File: config.mk
export PLATFORM = asap7
export DESIGN_NAME = inst_fetch_unit
export DESIGN_NICKNAME = d
export VERILOG_FILES = /design/src/rtl/inst_fetch_unit.sv
export SDC_FILE = /design/constraint.sdc
export NUM_CORES = 1
export LEC_CHECK = 0
export ABC_CLOCK_PERIOD_IN_PS = 210
export BUFFER_PORTS_ARGS = -buffer_cell BUFx2_ASAP7_75t_R
export CORE_MARGIN = 1.2
export CORE_UTILIZATION = 40
export CORNER = BC
export DETAILED_ROUTE_END_ITERATION = 8
export GPL_ROUTABILITY_DRIVEN = 0
export PLACE_DENSITY = 0.62
export SYNTH_ARGS = -nofsm -noshare
export SYNTH_HDL_FRONTEND = slang
export SYNTH_SLANG_ARGS = --single-unit
File: constraint.sdc
# times in ps, capacitances in fF
create_clock -name clk -period 210 [get_ports clk]
set_input_delay 21 -clock clk [delete_from_list [all_inputs] [get_ports clk]]
set_output_delay 21 -clock clk [all_outputs]
set_load 5 [all_outputs]
File: src/rtl/inst_fetch_unit.sv
// Instruction prefetch: reads 16-bit instructions as two bytes (MSB first) from
// byte-wide RAM into a small PC-tagged queue, with redirect flush.
module inst_fetch_unit #(
    parameter int ADDR_BITS  = 8,
    parameter int DATA_BITS  = 8,
    parameter int FIFO_DEPTH = 2,
    parameter logic [ADDR_BITS-1:0] RESET_PC = '0
) (
    input  logic                 clk,
    input  logic                 reset,
    output logic                 rd_ram_en,
    output logic [ADDR_BITS-1:0] rd_ram_addr,
    input  logic [DATA_BITS-1:0] rd_ram_data,
    input  logic                 mem_busy,
    output logic                 inst_valid,
    output logic [15:0]          inst_data,
    output logic [ADDR_BITS-1:0] inst_pc,
    input  logic                 inst_ready,
    input  logic                 redirect_en,
    input  logic [ADDR_BITS-1:0] redirect_pc
);

    localparam int PTR_W = (FIFO_DEPTH > 1) ? $clog2(FIFO_DEPTH) : 1;
    localparam int CNT_W = PTR_W + 1;
    localparam logic [CNT_W-1:0]     DEPTH   = CNT_W'(FIFO_DEPTH);
    localparam logic [CNT_W-1:0]     CNT_ONE = CNT_W'(1);
    localparam logic [PTR_W-1:0]     PTR_ONE = PTR_W'(1);
    localparam logic [ADDR_BITS-1:0] PC_ONE  = ADDR_BITS'(1);
    localparam logic [ADDR_BITS-1:0] PC_TWO  = ADDR_BITS'(2);

    typedef enum logic [1:0] {IDLE, REQ_MSB, REQ_LSB, PUSH} state_t;

    state_t                 state;
    logic [ADDR_BITS-1:0]   fetch_pc;
    logic [DATA_BITS-1:0]   msb_byte;
    logic [15:0]            fifo_data [FIFO_DEPTH];
    logic [ADDR_BITS-1:0]   fifo_pc   [FIFO_DEPTH];
    logic [PTR_W-1:0]       wr_ptr;
    logic [PTR_W-1:0]       rd_ptr;
    logic [CNT_W-1:0]       count;
    logic                   issue;
    logic                   pop;
    logic                   push;

    // One instruction in flight at most, so room now means room at PUSH.
    assign issue = !mem_busy && (count < DEPTH);
    assign pop   = inst_valid && inst_ready;
    assign push  = (state == PUSH);

    assign inst_valid = (count != '0);
    assign inst_data  = inst_valid ? fifo_data[rd_ptr] : '0;
    assign inst_pc    = inst_valid ? fifo_pc[rd_ptr]   : '0;

    always_comb begin
        rd_ram_en   = 1'b0;
        rd_ram_addr = '0;
        if (!redirect_en) begin
            case (state)
                REQ_MSB: if (issue) begin
                    rd_ram_en   = 1'b1;
                    rd_ram_addr = fetch_pc;
                end
                REQ_LSB: begin
                    rd_ram_en   = 1'b1;
                    rd_ram_addr = fetch_pc + PC_ONE;
                end
                default: ;
            endcase
        end
    end

    always_ff @(posedge clk) begin
        if (reset) begin
            state    <= IDLE;
            fetch_pc <= RESET_PC;
            msb_byte <= '0;
            count    <= '0;
            wr_ptr   <= '0;
            rd_ptr   <= '0;
        end else if (redirect_en) begin
            // Flush wins over any push/pop this cycle; in-flight pair is dropped.
            state    <= REQ_MSB;
            fetch_pc <= redirect_pc;
            count    <= '0;
            wr_ptr   <= '0;
            rd_ptr   <= '0;
        end else begin
            case (state)
                IDLE:    state <= REQ_MSB;
                REQ_MSB: if (issue) state <= REQ_LSB;
                REQ_LSB: begin
                    msb_byte <= rd_ram_data;
                    state    <= PUSH;
                end
                PUSH: begin
                    fifo_data[wr_ptr] <= 16'({msb_byte, rd_ram_data});
                    fifo_pc[wr_ptr]   <= fetch_pc;
                    wr_ptr            <= wr_ptr + PTR_ONE;
                    fetch_pc          <= fetch_pc + PC_TWO;
                    state             <= REQ_MSB;
                end
                default: state <= IDLE;
            endcase
            if (pop) rd_ptr <= rd_ptr + PTR_ONE;
            case ({push, pop})
                2'b10:   count <= count + CNT_ONE;
                2'b01:   count <= count - CNT_ONE;
                default: ;
            endcase
        end
    end

endmodule
==> results of run 1 <==
[flip-flops by register name (all words and copies together) (netlist names), named ones only]
| register | flops |
|---|---|
| fifo_data | 32 |
| fifo_pc | 16 |
| fetch_pc | 8 |
| msb_byte | 8 |
| count | 2 |
| state | 2 |
| rd_ptr | 1 |
| wr_ptr | 1 |
[power breakdown]
part           switching (mW)  internal [mW]  total (mW)
sequential             0.0364          0.573       0.610
combinational          0.0671         0.0895       0.157
clock                   0.182          0.249       0.430
total                   0.285          0.912        1.20
[cell usage in the layout (no fill, tap or decap)]
master     n
BUFx4      9
DFFHQNx1  67
AND4x2     1
AO221x1    2
AND3x1     9
AO21x1     7
OR5x1      1
OAI21x1    4
AND2x4     1
AND4x1     2
OR3x2      1
BUFx24     1
NOR2x1     8
DFFHQNx2   4
NAND2x1   66
BUFx12     1
AO221x2    1
AND2x2    20
OR2x2      9
OR4x1      4
BUFx4f     6
BUFx5      1
AND5x2     1
OA21x2    47
OR4x2      1
OR3x1      7
INVx2      1
BUFx6f     8
BUFx2     66
BUFx3     25
AOI21x1   17
OA211x2   40
OR3x4      2
INVx1     33
XNOR2x2    3
AO32x1     2
[through the flow]
stage	hold WS [ps]	std cells	power (mW)	utilization, %
2_1_floorplan	24.0	394	0.745	-
3_3_place_gp	35.3	515	0.769	45.1
3_5_place_dp	35.8	515	0.770	45.1
4_1_cts	0.0710	556	1.20	48.8
5_1_grt	0.748	560	1.23	49.4
6_report	1.93	560	1.20	49.4
[repair_timing]
item | in CTS | in global routing
endpoints found under the setup margin | 19 | 33
hold endpoints to repair | 24 | 1
setup buffers | 7 | 4
hold buffers | 19 | 1
pin swaps | 5 | 3
gates resized for setup | 19 | 14
[worst paths after layout]
path	start	to	depth (start not counted)
max	fetch_pc[3]	rd_ram_addr[7]	5
min	reset	state[0]	3
max reg2reg	state[1]	fifo_pc[0][1]	7
min reg2reg	fifo_data[0][12]	fifo_data[0][12]	1
[synth_stat cells (all sizes together)]
cell type  instances
OR3               10
AND3               9
OA21              47
AND4               3
OR5                1
OAI21              4
NAND2             66
OR2                9
AO21               7
BUF               33
XNOR2              3
AO221              3
INV               34
AO32               2
AND5               1
DFFHQN            71
AND2              21
OA211             40
AOI21             17
OR4                5
NOR2               8
[cell type report]
class | count | area (sq um) | share of cell area (%)
Clock buffer | 16 | 2.13 | 3.48
Inverter | 34 | 1.50 | 2.46
Multi-Input combinational cell | 256 | 25.9 | 42.3
Sequential cell | 71 | 20.8 | 34.0
Tap cell | 82 | 2.39 | 3.91
Timing Repair Buffer | 101 | 8.44 | 13.8
[critical path, delay by kind of cell (launching register included)]
family,cells,cell delay (ps)
AOI/OAI and AO/OA,2,49
and+or+nand+nor,2,60
buffers and inverters,1,14
DFF,1,39
[cell families after synthesis]
family	after synthesis	synth area share, %
compound gates	120	26.1
xor+xnor	3	0.951
buf+inv	67	8.44
flops	71	40.9
simple gates	133	23.6
[layer usage]
| layer | part of all wire (%) | global-route usage, % | vias up |
|---|---|---|---|
| M5 | 4.5 | 3.06 | 0 |
| M1 | - | - | 1487 |
| M7 | 0 | 0 | - |
| M6 | 0 | 0 | 0 |
| M4 | 5.5 | 1.46 | 50 |
| M2 | 45 | 16.3 | 1978 |
| M3 | 45 | 12.4 | 163 |
==> results.sh, run 1 <==
export IMPL_status="finished with violations"
export IMPL_violations="setup timing"
export IMPL_dr_pass1_iters=3
export IMPL_dp_slack_ps=19.6
export IMPL_routed_wl_m4_microns=55
export IMPL_wl_m2_microns=452
export IMPL_core_region_area_sq_um=124
export IMPL_finalHoldViolCount=0
export IMPL_worst_pin_slew_ps=73.5
export IMPL_setup_tns_ps=-76.3
export IMPL_avgSynthCellArea_sq_um=0.128
export IMPL_drcViolationCount=0
export IMPL_yosysTopAreaCell="DFFHQNx1"
export IMPL_worstPathCellList="OR4x2 -> OR3x2 -> OA211x2 -> AO221x2 -> BUFx6f"
export IMPL_period_minus_slack_ps=231
export IMPL_wl_per_cell_microns=1.80
export IMPL_worst_slack_ps=-20.9
export IMPL_netlist_area_leader_share_pct=40.9
export IMPL_setup_violations=8
export IMPL_syn_to_final_growth_pct=20.7
export IMPL_drive_above_1_share_pct=52.1
export IMPL_fin_crit_sh_pct=110
export IMPL_required_ps=189
export IMPL_vias=3678
export IMPL_clkLatencyLatePin_ps=46
export IMPL_dpl_cell_area_sq_um=55.8
export IMPL_drv_slew=0
export IMPL_fill_cells=623
export IMPL_synth_cells=394
export IMPL_yosys_top_cells_area="DFFHQNx1 (41%), NAND2x1 (11%), OA21x2 (9.5%)"
export IMPL_critical_path_arrival_ps=210
export IMPL_ctsRootBufferMaster="BUFx4"
export IMPL_final_area_sq_um=61.1
export IMPL_syn_nets=415
export IMPL_grt_usage_pct=6.76
export IMPL_ys_types=28
export IMPL_grt_pass1_wl_microns=1600
export IMPL_ys_warn_count=1
export IMPL_synth_seq_cells=71
export IMPL_cts_buffer_depth=2
export IMPL_ant_nets=0
export IMPL_boundaryPins=55
export IMPL_rsz0062_at_grt="yes"
export IMPL_powerDensity_mw_per_mm2=19600
export IMPL_grt_max_degree=31
export IMPL_routed_via_density=6.57
export IMPL_dieHeight_microns=13.6
export IMPL_clkTransAtPathRegs_ps=17
export IMPL_vdd_drop_max_mv=8.40
export IMPL_p_leak_nw=44.9
export IMPL_cts_sinks=71
export IMPL_finalNetCount=494
export IMPL_fmax_mhz=4330
export IMPL_io_buffers=54
export IMPL_critPathMaxFanout=3
export IMPL_ys_seq_area_share_pct=40.9
export IMPL_hp_class="in2reg"
export IMPL_rows=41
export IMPL_startpoint_type="register"
export IMPL_dieArea_sq_um=186
export IMPL_cap_violations=0
export IMPL_start_util_pct=40.9
export IMPL_syn_cell_area_sq_um=50.6
export IMPL_max_slew_margin_pct=77.0
export IMPL_routed_wl_m3_microns=454
export IMPL_grt_pass1_vias=3361
export IMPL_slowest_stage="DFFHQNx1"
export IMPL_hpwlAfterDp_microns=708
export IMPL_ctsHtreeMaxLevel=3
export IMPL_finalWirelength_microns=1010
export IMPL_endpoint_kind="output port"
export IMPL_cts_tree="done"
export IMPL_rrSetupSlack_ps=3
export IMPL_die_x_microns=13.6
export IMPL_drtIter0Drc=74
export IMPL_cts_buffers=9
export IMPL_clock_skew_ps=2.28
export IMPL_max_stage_delay_ps=39
export IMPL_criticalPathCategory="reg2out"
export IMPL_overflow=0
export IMPL_n_antenna_cell=0
Note: power is estimated with default switching activity, not from simulation.
==> run 2, diff against run 1 <==
==> constraint.sdc (replaced) <==
# times in ps, capacitances in fF
create_clock -name clk -period 210 [get_ports clk]
set_input_delay 42 -clock clk [delete_from_list [all_inputs] [get_ports clk]]
set_output_delay 42 -clock clk [all_outputs]
set_load 5 [all_outputs]
==> results.sh, run 2 (synthesis results as in run 1) <==
export IMPL_layout_commonest_cell="DFFHQNx1"
export IMPL_seqPwrFrac_pct=51.7
export IMPL_critical_path_arrival_ps=212
export IMPL_p_leak_nw=51.7
export IMPL_final_core_util_pct=51.9
export IMPL_drcViolationCount=0
export IMPL_syn_to_final_growth_pct=27.0
export IMPL_status="finished with violations"
export IMPL_dpl_cell_area_sq_um=56.6
export IMPL_routed_via_density=6.56
export IMPL_ctsHtreeMaxLevel=3
export IMPL_reg2reg_to="fifo_data[0][6]"
export IMPL_dieArea_sq_um=186
export IMPL_worst_slack_ps=-44.3
export IMPL_start_util_pct=40.9
export IMPL_io_buffers=54
export IMPL_clkLatencyLatePin_ps=46
export IMPL_use_m3_pct=13.4
export IMPL_intPower_uw=895
export IMPL_cts_tree="done"
export IMPL_grt_use_m4_pct=1.68
export IMPL_largest_reg_flops=32
export IMPL_hold_ws_ps=6.54
export IMPL_fmax_mhz=3930
export IMPL_cap_violations=0
export IMPL_fin_crit_sh_pct=121
export IMPL_reg_top3="fifo_data: 32 flops, fifo_pc: 16 flops"
export IMPL_drive_above_1_share_pct=52.9
export IMPL_cts_sinks=71
export IMPL_vdd_drop_max_mv=7.49
export IMPL_vias=3698
export IMPL_ant_nets=0
export IMPL_dr_pass1_iters=3
export IMPL_clock_skew_ps=2.61
export IMPL_use_m2_pct=15.9
export IMPL_cts_buffers=9
export IMPL_violations="setup timing"
export IMPL_boundaryPins=55
export IMPL_p_comb_share_pct=13.6
export IMPL_drv_slew=0
export IMPL_layout_common_cells="DFFHQNx1 (67), NAND2x1 (64), OA21x2 (47), BUFx6f (44), OA211x2 (40)"
export IMPL_hpwlAfterDp_microns=733
export IMPL_clkTransAtPathRegs_ps=17
export IMPL_overflow=0
export IMPL_crit_start="fetch_pc[1]"
export IMPL_final_area_sq_um=64.3
export IMPL_top_register="fifo_data"
export IMPL_grt_max_degree=27
export IMPL_holdCritStartpoint="reset"
export IMPL_rrSetupSlack_ps=9
export IMPL_r2r_start="state[1]"
export IMPL_critPathMaxFanout=4
export IMPL_grt_usage_pct=6.95
export IMPL_top_usage_layer="M2"
export IMPL_max_slew_margin_pct=80.7
export IMPL_powerDensity_mw_per_mm2=18400
export IMPL_ctsRootBufferMaster="BUFx4"
export IMPL_startpoint_type="register"
export IMPL_endpoint_kind="output port"
export IMPL_dp_slack_ps=1.98
export IMPL_hp_class="in2reg"
export IMPL_finalHoldViolCount=0
export IMPL_p_sw_uw=285
export IMPL_ctsHoldBuffers=0
export IMPL_wl_per_cell_microns=1.89
export IMPL_n_antenna_cell=0
export IMPL_switching_share_pct=24.1
export IMPL_required_ps=168
export IMPL_finalWirelength_microns=1070
export IMPL_rows=41
export IMPL_grt_pass1_vias=3460
export IMPL_cts_buffer_depth=2
export IMPL_power_frac_clock_pct=34.7
export IMPL_core_region_area_sq_um=124
export IMPL_period_minus_slack_ps=254
export IMPL_grt_pass1_wl_microns=1620
export IMPL_dieHeight_microns=13.6
export IMPL_endpoint="rd_ram_addr[7]"
export IMPL_rsz0062_at_grt="yes"
export IMPL_finalNetCount=498
export IMPL_reg2regPathDepth=6
export IMPL_drtIter0Drc=68
export IMPL_criticalPathCategory="reg2out"
export IMPL_worst_pin_slew_ps=61.7
export IMPL_die_x_microns=13.6
export IMPL_setup_violations=33
[run 2: changes by cell type in the layout (fill, tap and decap cells not counted), moves of 2 or more]
cell	change
BUFx6f	+36
BUFx2	-42
BUFx4f	-3
NAND2x2	+2
BUFx3	+12
NAND2x1	-2
[run 2: layout make-up]
type / count / area, sq um
fill: 677 / 59.5
multi-input combinational: 256 / 25.9
sequential: 71 / 20.8
timing repair buffer: 105 / 11.7
tap: 82 / 2.39
clock buffer: 15 / 1.92
inverter: 34 / 1.50
clock inverter: 1 / 0.0729
[run 2: routing by layer]
metal	routed length, microns	up-vias
M3	489	184
M2	455	1974
M5	44	0
M1	-	1495
M7	0	-
M4	77	45
M6	0	0
[run 2: critical path: stages, from the launching register on]
cell,delay (ps)
DFFHQNx1,39
OR4x2,34
OR3x2,28
OA211x2,23
AO221x2,27
BUFx6f,14
[run 2: worst min path at each step]
| stage | to | depth (start not counted) |
|---|---|---|
| after detailed placement | fifo_pc[0][7] | 1 |
| after floorplan | fifo_pc[0][3] | 1 |
| after global placement | fifo_data[0][12] | 1 |
| after CTS | fetch_pc[6] | 2 |
| after global routing | fetch_pc[6] | 2 |
| final | fetch_pc[6] | 2 |
[run 2: through the flow]
stage                     total power [mW]  instances  TNS, ps
after floorplan                      0.746        394    -7.13
after global placement               0.773        522        0
after detailed placement             0.775        522        0
after CTS                             1.18        553     -477
after global routing                  1.21        564     -660
final                                 1.18        564     -473
[run 2: what timing repair did]
item                                    CTS  global route
setup buffers                            11            13
endpoints found under the setup margin   34            33
gates resized for setup                 118            18
pin swaps                                16            19
cloned                                    4             3
[run 2: power groups by stage]
stage	logic [mW]	clock network, mW	registers, mW
6_report	0.161	0.409	0.610
5_1_grt	0.167	0.428	0.612
4_1_cts	0.157	0.414	0.610
3_5_place_dp	0.147	0	0.628
3_3_place_gp	0.146	0	0.628
2_1_floorplan	0.122	0	0.623
==> run 3, diff against run 2 <==
==> constraint.sdc (replaced) <==
# times in ps, capacitances in fF
create_clock -name clk -period 210 [get_ports clk]
set_input_delay 10.5 -clock clk [delete_from_list [all_inputs] [get_ports clk]]
set_output_delay 10.5 -clock clk [all_outputs]
set_load 5 [all_outputs]
==> results.sh, run 3 (synthesis results as in run 1) <==
export IMPL_status="finished with violations"
export IMPL_violations="setup timing"
export IMPL_n_antenna_cell=0
export IMPL_cts_sinks=71
export IMPL_grt_usage_pct=6.96
export IMPL_criticalPathCategory="reg2out"
export IMPL_clkTransAtPathRegs_ps=18
export IMPL_io_buffers=54
export IMPL_top_register="fifo_data"
export IMPL_path_buf_inv=1
export IMPL_cap_violations=0
export IMPL_fmax_mhz=4460
export IMPL_drive_above_1_share_pct=54.5
export IMPL_dieArea_sq_um=186
export IMPL_hp_class="in2reg"
export IMPL_largest_reg_flops=32
export IMPL_core_region_area_sq_um=124
export IMPL_worstPathCellList="OR4x2 -> OR3x2 -> OA211x2 -> AO221x2 -> BUFx6f"
export IMPL_cts_buffer_depth=2
export IMPL_cts_buffers=9
export IMPL_start_util_pct=40.9
export IMPL_syn_to_final_growth_pct=24.1
export IMPL_layout_common_cells="BUFx2 (89), DFFHQNx1 (67), NAND2x1 (66), OA21x2 (47), OA211x2 (40)"
export IMPL_finalWirelength_microns=1030
export IMPL_hpwlAfterDp_microns=710
export IMPL_dieHeight_microns=13.6
export IMPL_dp_cells=513
export IMPL_finalNetCount=515
export IMPL_boundaryPins=55
export IMPL_worst_pin_slew_ps=74.8
export IMPL_finalHoldViolCount=0
export IMPL_layout_commonest_cell="BUFx2"
export IMPL_grt_pass1_wl_microns=1650
export IMPL_grt_max_degree=27
export IMPL_dr_pass1_iters=3
export IMPL_overflow=0
export IMPL_max_slew_margin_pct=76.6
export IMPL_setup_violations=4
export IMPL_slowest_stage="DFFHQNx1"
export IMPL_rsz0062_at_grt="yes"
export IMPL_ctsHtreeMaxLevel=3
export IMPL_drcViolationCount=0
export IMPL_drtIter0Drc=85
export IMPL_cp_top_family="simple AND/OR/NAND/NOR gates"
export IMPL_worst_slack_ps=-14.3
export IMPL_clkLatencyLatePin_ps=46
export IMPL_required_ps=200
export IMPL_powerDensity_mw_per_mm2=20300
export IMPL_vdd_drop_max_mv=6.90
export IMPL_fin_crit_sh_pct=107
export IMPL_vias=3822
export IMPL_routed_via_density=6.58
export IMPL_reg_top3="fifo_data: 32 flops, fifo_pc: 16 flops"
export IMPL_fin_cells=581
export IMPL_drv_slew=0
export IMPL_clock_skew_ps=2.50
export IMPL_rows=41
export IMPL_startpoint_type="register"
export IMPL_cts_tree="done"
export IMPL_endpoint_kind="output port"
export IMPL_ctsRootBufferMaster="BUFx4"
export IMPL_fill_cells=657
export IMPL_ant_nets=0
export IMPL_die_x_microns=13.6
export IMPL_p_leak_nw=45.8
export IMPL_hold_ws_ps=1.77
export IMPL_period_minus_slack_ps=224
export IMPL_critPathMaxFanout=4
export IMPL_max_stage_delay_ps=39
export IMPL_critical_path_arrival_ps=214
export IMPL_wl_per_cell_microns=1.77
export IMPL_grt_pass1_vias=3570
[run 3: cell count changes in the layout (fill, tap and decap cells not counted), sizes merged]
cell / change
BUF: +17
[run 3: area by class of cell]
| class | instances | area, sq um | area share (%) |
|---|---|---|---|
| clock buffer | 15 | 2.41 | 3.83 |
| tap | 82 | 2.39 | 3.81 |
| clock inverter | 1 | 0.102 | 0.163 |
| inverter | 34 | 1.52 | 2.42 |
| sequential | 71 | 20.8 | 33.1 |
| multi-input combinational | 256 | 25.9 | 41.2 |
| timing repair buffer | 122 | 9.72 | 15.5 |
[run 3: stage by stage]
stage / setup WS, ps / TNS (ps) / cell area, sq um / power [mW] / utilization (%)
5_1_grt: -20.1 / -56.1 / 62.8 / 1.30 / 50.7
2_1_floorplan: 23.4 / 0 / 50.6 / 0.745 / -
4_1_cts: -14.8 / -31.1 / 62.3 / 1.28 / 50.3
3_3_place_gp: 22.9 / 0 / 55.7 / 0.769 / 45.0
3_5_place_dp: 19.7 / 0 / 55.7 / 0.770 / 45.0
6_report: -14.3 / -28.6 / 62.8 / 1.28 / 50.7
[run 3: final timing paths]
kind | to | slack, ps | cells past startpoint | start
worst max-delay path | rd_ram_addr[7] | -14 | 5 | fetch_pc[1]
worst max register to register | fifo_pc[0][2] | 12 | 6 | state[1]
worst min register to register | fifo_data[0][9] | 38 | 1 | fifo_data[0][9]
worst min-delay path | fetch_pc[7] | 2 | 4 | redirect_pc[7]
[run 3: repair_timing]
item,CTS,global route
setup endpoints to repair,19,9
hold buffers,39,3
setup buffers,9,1
hold endpoints to repair,37,3
resized for setup,15,7
pin swaps,4,2
[run 3: where the power goes]
part / switching (mW) / total [mW] / internal, mW
combinational: 0.0693 / 0.165 / 0.0956
clock: 0.192 / 0.500 / 0.308
sequential: 0.0374 / 0.610 / 0.573
[run 3: tightest hold or removal path: stages]
cell and delay [ps]:
BUFx2 10, BUFx2 12, BUFx2 12, AO221x1 16
[run 3: metal layers]
metal / vias up / GRT usage [%] / wire (microns) / share of wire, %
M1: 1529 / - / - / -
M2: 2079 / 16.3 / 433 / 42
M3: 166 / 13.3 / 478 / 46
M4: 48 / 1.68 / 72 / 7.0
M5: 0 / 2.88 / 46 / 4.5
M6: 0 / 0 / 0 / 0
M7: - / 0 / 0 / 0
